### src/rtl/mem_port_arbiter_pkg.sv
// Shared definitions for the main-memory port arbiter: memory word size,
// FSM state encoding, arbitration mode selectors and an index-width helper.
`ifndef MAIN_MEMORY_READ_SIZE
`define MAIN_MEMORY_READ_SIZE 32
`endif

package mem_port_arbiter_pkg;

    localparam int ARB_FIXED = 0;
    localparam int ARB_RR    = 1;

    typedef enum logic [1:0] {
        ST_IDLE = 2'd0,
        ST_BUSY = 2'd1,
        ST_RESP = 2'd2
    } arb_state_e;

    // Width of a port index; never zero so a single-port build still has a field.
    function automatic int idx_width(input int n);
        return (n > 1) ? $clog2(n) : 1;
    endfunction

endpackage

### src/rtl/mem_port_arbiter_picker.sv
// Combinational request picker: fixed priority (lowest index) or a search
// starting at a rotating pointer that wraps from NUM_PORTS-1 back to 0.
module rr_priority_picker
    import mem_port_arbiter_pkg::*;
#(
    parameter int NUM_PORTS = 2,
    parameter int IW        = idx_width(NUM_PORTS)
) (
    input  logic [NUM_PORTS-1:0] req,
    input  logic [IW-1:0]        start,
    input  logic                 mode,
    output logic [NUM_PORTS-1:0] winner_oh,
    output logic [IW-1:0]        winner_idx,
    output logic                 found
);

    int            base;
    int            p;
    logic [IW-1:0] pi;

    always_comb begin
        winner_oh  = '0;
        winner_idx = '0;
        found      = 1'b0;
        base       = mode ? int'(start) : 0;
        p          = 0;
        pi         = '0;
        if (base >= NUM_PORTS) base = 0;
        for (int k = 0; k < NUM_PORTS; k++) begin
            p = base + k;
            if (p >= NUM_PORTS) p = p - NUM_PORTS;
            pi = IW'(p);
            if (!found && req[pi]) begin
                found         = 1'b1;
                winner_oh[pi] = 1'b1;
                winner_idx    = pi;
            end
        end
    end

endmodule

### src/rtl/mem_port_arbiter.sv
// Shares one main-memory port among NUM_PORTS requesters: registers the winning
// request, holds it until mem_ready, then pulses ack to that requester only.
module mem_port_arbiter
    import mem_port_arbiter_pkg::*;
#(
    parameter int NUM_PORTS  = 2,
    parameter int ADDR_WIDTH = 32,
    parameter int DATA_WIDTH = `MAIN_MEMORY_READ_SIZE,
    parameter int ARB_MODE   = ARB_FIXED
) (
    input  logic                            clk,
    input  logic                            rst_n,
    input  logic [NUM_PORTS-1:0]            req,
    input  logic [NUM_PORTS-1:0]            we,
    input  logic [NUM_PORTS*ADDR_WIDTH-1:0] addr,
    input  logic [NUM_PORTS*DATA_WIDTH-1:0] wdata,
    output logic [NUM_PORTS-1:0]            ack,
    output logic [DATA_WIDTH-1:0]           rdata,
    output logic                            busy,
    output logic [ADDR_WIDTH-1:0]           mem_addr,
    output logic [DATA_WIDTH-1:0]           mem_wdata,
    output logic                            mem_re,
    output logic                            mem_wr,
    input  logic [DATA_WIDTH-1:0]           mem_rdata,
    input  logic                            mem_ready
);

    localparam int IW = idx_width(NUM_PORTS);

    arb_state_e            state_q, state_d;
    logic [IW-1:0]         grant_id, rr_ptr, win_idx;
    logic [NUM_PORTS-1:0]  win_oh;
    logic                  win_found;
    logic                  win_we;
    logic [ADDR_WIDTH-1:0] addr_a  [NUM_PORTS];
    logic [DATA_WIDTH-1:0] wdata_a [NUM_PORTS];

    for (genvar i = 0; i < NUM_PORTS; i++) begin : g_unpack
        assign addr_a[i]  = addr[i*ADDR_WIDTH +: ADDR_WIDTH];
        assign wdata_a[i] = wdata[i*DATA_WIDTH +: DATA_WIDTH];
    end

    rr_priority_picker #(
        .NUM_PORTS (NUM_PORTS),
        .IW        (IW)
    ) u_picker (
        .req        (req),
        .start      (rr_ptr),
        .mode       (ARB_MODE == ARB_RR),
        .winner_oh  (win_oh),
        .winner_idx (win_idx),
        .found      (win_found)
    );

    assign win_we = |(we & win_oh);

    always_ff @(posedge clk or negedge rst_n) begin
        if (!rst_n) state_q <= ST_IDLE;
        else        state_q <= state_d;
    end

    always_comb begin
        state_d = state_q;
        case (state_q)
            ST_IDLE: if (win_found) state_d = ST_BUSY;
            ST_BUSY: if (mem_ready) state_d = ST_RESP;
            ST_RESP: state_d = ST_IDLE;
            default: state_d = ST_IDLE;
        endcase
    end

    // Request capture and completion; mem_ready is meaningful only while BUSY.
    always_ff @(posedge clk or negedge rst_n) begin
        if (!rst_n) begin
            mem_addr  <= '0;
            mem_wdata <= '0;
            mem_re    <= 1'b0;
            mem_wr    <= 1'b0;
            grant_id  <= '0;
            rr_ptr    <= '0;
            rdata     <= '0;
        end else begin
            case (state_q)
                ST_IDLE: begin
                    if (win_found) begin
                        mem_addr  <= addr_a[win_idx];
                        mem_wdata <= wdata_a[win_idx];
                        mem_re    <= ~win_we;
                        mem_wr    <= win_we;
                        grant_id  <= win_idx;
                        if (ARB_MODE == ARB_RR)
                            rr_ptr <= (win_idx == IW'(NUM_PORTS - 1)) ? '0 : win_idx + 1'b1;
                    end
                end
                ST_BUSY: begin
                    if (mem_ready) begin
                        if (mem_re) rdata <= mem_rdata;
                        mem_re <= 1'b0;
                        mem_wr <= 1'b0;
                    end
                end
                default: ;
            endcase
        end
    end

    assign ack  = (state_q == ST_RESP) ? (NUM_PORTS'(1) << grant_id) : '0;
    assign busy = (state_q != ST_IDLE);

endmodule

### config.mk
export PLATFORM = asap7
export DESIGN_NAME = mem_port_arbiter
export DESIGN_NICKNAME = d
export VERILOG_FILES = /design/src/rtl/mem_port_arbiter_pkg.sv /design/src/rtl/mem_port_arbiter_picker.sv /design/src/rtl/mem_port_arbiter.sv
export SDC_FILE = /design/constraint.sdc
export NUM_CORES = 1
export LEC_CHECK = 0
export ABC_AREA = 1
export BUFFER_PORTS_ARGS = -buffer_cell BUFx4_ASAP7_75t_R
export CORE_ASPECT_RATIO = 0.5
export CORE_UTILIZATION = 52
export CORNER = TC
export CTS_BUF_LIST = BUFx4_ASAP7_75t_R
export CTS_CLUSTER_DIAMETER = 25
export DETAILED_ROUTE_END_ITERATION = 6
export PLACE_DENSITY = 0.81
export SETUP_SLACK_MARGIN = 30.0
export SYNTH_ARGS = -nofsm -noshare
export SYNTH_HDL_FRONTEND = slang
export SYNTH_SLANG_ARGS = --single-unit
### constraint.sdc
# times in ps, capacitances in fF
create_clock -name clk -period 250 [get_ports clk]
set_input_delay 25 -clock clk [delete_from_list [all_inputs] [get_ports clk]]
set_output_delay 25 -clock clk [all_outputs]
set_load 2 [all_outputs]
==> metrics.txt, run 1 <==
Combinational Power Share 0.626; outcome finished with violations; Setup WS post-layout -14.1 ps; Total GRT Usage 0.139; sequential share of the synthesized area 0.428; Hold Violations, Final 0; Critical Path RT 315 ps; CTS buffer count 9; H-tree Lvls 3; ANT nets after route 0; Remaining DRCs 0; # diodes 0; worst skew pair latency 66 ps; Die ar. 232 um2; Max Fclk 3.79 GHz; DP Wirelength 1.65 mm; biggest area consumer among synthesized cells DFFASRHQNx1; M3 wire len 1.39 mm; Sw Ratio 0.411; Worst Hold Class primary input to flip-flop; vias in the first global route 8,534; final setup vio count 20; root buffer cell BUFx4; Post-Synthesis Mean Instance Area 0.123 um2; Yosys warning total 1; ys flop type DFFASRHQNx1; relative max-transition margin 0.428; Placed Area 121 um2; TritonCTS clock tree built; total of max-cap violations 0; share of layout cells above drive strength 1 0.440; via count 8,756; Buffers on Ports 267; fin. max-slew vios 0; Via density 6.31; Setup crit end kind flip-flop; first-pass GRT wire length 4.16 mm; Max Root-Sink Buffers 2; Seq pwr share 0.293; Non-Filler Cell Area, Final 143 um2; DR WL M4 310 um; VDD IR max 8040 uV; chip width 20.5 um; largest net degree at the start of global routing 47; fin nets 1,481; NetSw 1.29 mW; wire length on M2 810 um; Finished Layout Cells 1,387; core area 170 um2; Pint 1.85 mW; synth unique cells 20; Power Density 21,900 nW/um2; Post-Syn Area 89.4 um2; Crit path arrival time 329 ps; clock share of power 0.081; Post-Route WL 2.70 mm; I/O pin cnt 268; total power 3.14 mW; Placed Cells 1,136; Crit Path Category flip-flop to flip-flop; violations in the final reports setup timing; Worst-path clk slew 30 ps; Post-synth ARST share 1.00; routability-driven placement congestion ratio 0.558; Final Util 0.843; die height 11.3 um; P&R area growth vs syn 60.3%; DRT iter0 DRCs 178; Yosys top cell area share 0.428; top cells by area, synth DFFASRHQNx1 43%, NAND2x1 16%, AO21x1 9.5%; CP startpoint kind flip-flop; Max FO, Critical Path 38; period utilization 1.06; Final min period 264 ps; fillcell total 688; Starting Density 0.526; worst hold margin 0.203 ps; Reg2Reg Setup Slack -14 ps; first-pass detailed-route iteration total 4; Tightest Pin Transition 183 ps; CTS Sinks 101; Leak 108 nW; Rows 34; GRT overflow 0; Post-Route Setup TNS -133 ps; DP Worst Slack 12.7 ps; DR WL/cell 1.95 um; clock skew 4.43 ps; RSZ-0062 raised after global routing yes; #FFs+latches synth 101; Cells after Synth 728
[repair_timing]
action / CTS / global route
hold buffers: 213 / 8
setup endpoints to repair: 102 / 102
pin swaps: 2 / 13
cloned: 2 / 3
resized for setup: 22 / 48
hold endpoints to repair: 134 / 7
setup buffers: 5 / 4
[cells in the mapped netlist, types with 3 or more instances]
master and instances:
OR3x1 32, BUFx2 28, NAND2x1 165, AOI21x1 3, BUFx4f 3, OAI21x1 66
INVx1 137, DFFASRHQNx1 101, BUFx6f 3, BUFx3 11, AO21x1 97, NOR2x1 71
[power by group through the flow]
| stage | Combinational [mW] | Clock, mW | Sequential [mW] |
|---|---|---|---|
| 6_report | 1.96 | 0.253 | 0.919 |
| 3_3_place_gp | 1.70 | 0 | 0.932 |
| 2_1_floorplan | 1.15 | 0 | 0.924 |
| 3_5_place_dp | 1.71 | 0 | 0.938 |
| 5_1_grt | 2.04 | 0.266 | 0.931 |
| 4_1_cts | 1.84 | 0.255 | 0.917 |
[logic make-up after synthesis]
kind of cell,Yosys count,synth area share
and+or+nand+nor,274,0.270
buffers and inverters,186,0.117
other,1,0.000489
AOI/OAI and AO/OA,166,0.185
DFF,101,0.428
[cells in the final DEF (no fill, tap or decap), types with 3 or more instances in the layout]
cell type,count
AO21x1,97
DFFASRHQNx1,101
BUFx2,221
AOI21x1,3
NOR2x1,71
BUFx4,275
INVx2,5
BUFx4f,3
BUFx3,16
NAND2x2,35
INVx1,134
INVx5,3
BUFx12f,5
NAND2x1,131
TIEHIx1,101
BUFx6f,9
OR3x1,32
OAI21x1,66
[final timing paths]
check	cells after the start	from	endpoint
hold / removal	4	addr[54]	mem_addr[22]
setup reg to reg	6	state_q[0]	mem_wdata[8]
hold reg to reg	2	rdata[24]	rdata[24]
setup / recovery	6	state_q[0]	mem_wdata[8]
max in group asynchronous	4	rst_n	mem_wdata[4]
min in group asynchronous	4	rst_n	mem_addr[20]
[sequential cells by signal, summed over array words and instances, names as in the netlist]
name       flops
mem_addr      32
rdata         32
mem_wdata     32
grant_id       1
mem_wr         1
state_q        2
mem_re         1
[critical path, stage by stage, from the launching register on]
cell and delay (ps):
DFFASRHQNx1 69, BUFx3 27, NAND2x2 15, NOR2x2 25, BUFx16f 32, NAND2x2 36, OAI21x1 14
[metal layers]
| layer | global-route usage | up-vias | part of all wire |
|---|---|---|---|
| M7 | 0 | - | 0 |
| M6 | 0 | 0 | 0 |
| M4 | 0.0421 | 199 | 0.11 |
| M1 | - | 3272 | - |
| M3 | 0.302 | 728 | 0.52 |
| M2 | 0.283 | 4557 | 0.30 |
| M5 | 0.0547 | 0 | 0.068 |
[layout make-up]
| cell class | instances | area, um2 | area share |
|---|---|---|---|
| Clock buffer | 10 | 1.02 | 0.00712 |
| Clock inverter | 6 | 0.496 | 0.00346 |
| Inverter | 139 | 6.21 | 0.0433 |
| Multi-Input combinational cell | 440 | 42.7 | 0.298 |
| Sequential cell | 101 | 38.3 | 0.267 |
| Tap cell | 68 | 1.98 | 0.0138 |
| Tie cell | 101 | 4.42 | 0.0308 |
| Timing Repair Buffer | 522 | 48.3 | 0.337 |
Note: power is estimated with default switching activity, not from simulation.
==> run 2: changes to the inputs <==
- GPL_TIMING_DRIVEN: not set -> 0
- clock period: 250 -> 290 ps (I/O delays scaled with it)
==> run 2 against run 1 <==
The flow now finishes without violations. Non-clock buffer count down 79. Hold slack better by 1.3 ps. Clock power down 17%. Critical path type is now flip-flop to primary output.
==> metrics.txt, run 2 (synthesis results as in run 1) <==
Hold Violations, Final 0; Max Root-Sink Buffers 2; wire length on M2 779 um; Crit Path Category flip-flop to primary output; NetSw 1.04 mW; first-pass GRT wire length 3.64 mm; H-tree Lvls 3; chip width 20.5 um; clock skew 4.50 ps; Sw Ratio 0.408; ANT nets after route 0; Leak 97.7 nW; vias in the first global route 7,737; Via density 6.06; worst skew pair latency 66 ps; Total GRT Usage 0.120; Pint 1.51 mW; Worst-path clk slew 33 ps; Max Fclk 3.94 GHz; P&R area growth vs syn 49.7%; area of the multi-input gates 40.7 um2; DR WL M4 233 um; Die ar. 232 um2; worst path buffer plus inverter count 2; CTS buffer count 9; outcome completed; Final min period 254 ps; largest registers mem_addr (32), mem_wdata (32), rdata (32); routability-driven placement congestion ratio 0.568; share of layout cells above drive strength 1 0.374; Worst Hold Class primary input to flip-flop; CP startpoint kind flip-flop; core area 170 um2; # diodes 0; Max FO, Critical Path 4; Seq pwr share 0.311; I/O pin cnt 268; relative max-transition margin 0.0942; Rows 34; root buffer cell BUFx4; largest net degree at the start of global routing 102; Buffers on Ports 267; commonest non-fill, non-tap cell in the layout BUFx4; Seq. cell area 38.3 um2; Tightest Pin Transition 290 ps; final setup vio count 0; commonest cells after routing, fill and taps aside 276 x BUFx4, 165 x NAND2x1, 155 x BUFx2; die height 11.3 um; CTS Sinks 101; Power Density 19,000 nW/um2; Remaining DRCs 0; Crit path arrival time 225 ps; DRT iter0 DRCs 139; via count 7,921; RSZ-0062 raised after global routing yes; Combinational Power Share 0.606; total of max-cap violations 0; period utilization 0.876; DP Wirelength 1.67 mm; Post-Route Setup TNS 0 ps; slowest cell on the critical path DFFASRHQNx1; fin nets 1,402; total power 2.55 mW; Setup crit end kind primary output; delay-heaviest family, CP flip-flops; DR WL/cell 1.75 um; Critical Path RT 261 ps; CP Cell Sequence BUFx3 -> AND3x1 -> BUFx4; TritonCTS clock tree built; Starting Density 0.526; fillcell total 864; Post-Route WL 2.29 mm; critical path's largest stage delay 79 ps; VDD IR max 6230 uV; fin. max-slew vios 0; M3 wire len 1.08 mm; GRT overflow 0; clock share of power 0.083; first-pass detailed-route iteration total 4
## run 2: cell types whose count changed in the layout (fill, tap and decap cells not counted), moves of 3 or more
cell and change:
NAND2x2 -34, BUFx2 -66, BUFx3 -3, BUFx6f -6, NAND2x1 +34, BUFx12f -3
## run 2: timing repair
| item | 4_1_cts | 5_1_grt |
|---|---|---|
| setup endpoints to repair | 2 | 20 |
| resized for setup | 0 | 1 |
| endpoints found under the hold margin | 99 | 19 |
| setup buffers | 1 | 1 |
| hold buffers | 99 | 28 |
## run 2: final cells by class
| cell class | instances | share of cell area |
|---|---|---|
| Buffer | 47 | 0.0322 |
| Clock buffer | 9 | 0.00686 |
| Clock inverter | 6 | 0.00370 |
| Inverter | 139 | 0.0457 |
| Multi-Input combinational cell | 440 | 0.304 |
| Sequential cell | 101 | 0.286 |
| Tap cell | 68 | 0.0148 |
| Tie cell | 101 | 0.0330 |
| Timing Repair Buffer | 396 | 0.274 |
## run 2: per-stage QoR
| step | hold WS, ps | utilization | instance area, um2 | cells | worst slack [ps] |
|---|---|---|---|---|---|
| final | 1.52 | 0.788 | 134 | 1307 | 36.0 |
| after global routing | -0.0821 | 0.788 | 134 | 1307 | 29.1 |
| after CTS | 0.181 | 0.775 | 132 | 1278 | 35.3 |
| after detailed placement | 52.4 | 0.724 | 123 | 1163 | 37.3 |
| after global placement | 52.3 | 0.724 | 123 | 1163 | 40.8 |
| after floorplan | 7.84 | - | 93.8 | 828 | 52.7 |
## run 2: power by group through the flow
stage | combinational [mW] | sequential, mW | clock (mW)
global route | 1.62 | 0.802 | 0.223
finish | 1.54 | 0.792 | 0.211
detailed placement | 1.51 | 0.809 | 0
global placement | 1.50 | 0.805 | 0
CTS | 1.54 | 0.793 | 0.213
floorplan | 0.984 | 0.796 | 0
## run 2: path summary, 6_finish.rpt
check | startpoint | to | slack (ps) | cells after the start
min in group asynchronous | rst_n | rdata[9] | 6 | 2
worst max-delay path | state_q[0] | ack[0] | 36 | 3
worst min-delay path | wdata[23] | mem_wdata[23] | 2 | 4
max in group asynchronous | rst_n | mem_wdata[17] | 198 | 2
worst min register to register | rdata[22] | rdata[22] | 68 | 2
worst max register to register | state_q[1] | mem_addr[14] | 42 | 7
## run 2: layer usage
| metal | GRT usage | share of wire |
|---|---|---|
| M5 | 0.0551 | 0.085 |
| M6 | 0 | 0 |
| M2 | 0.253 | 0.34 |
| M3 | 0.237 | 0.47 |
| M4 | 0.0452 | 0.10 |
| M7 | 0 | 0 |
## run 2: tightest hold or removal path, delay by kind of cell
family          cells  cell delay [ps]
compound gates      2               27
buf+inv             1               22
simple gates        1               10
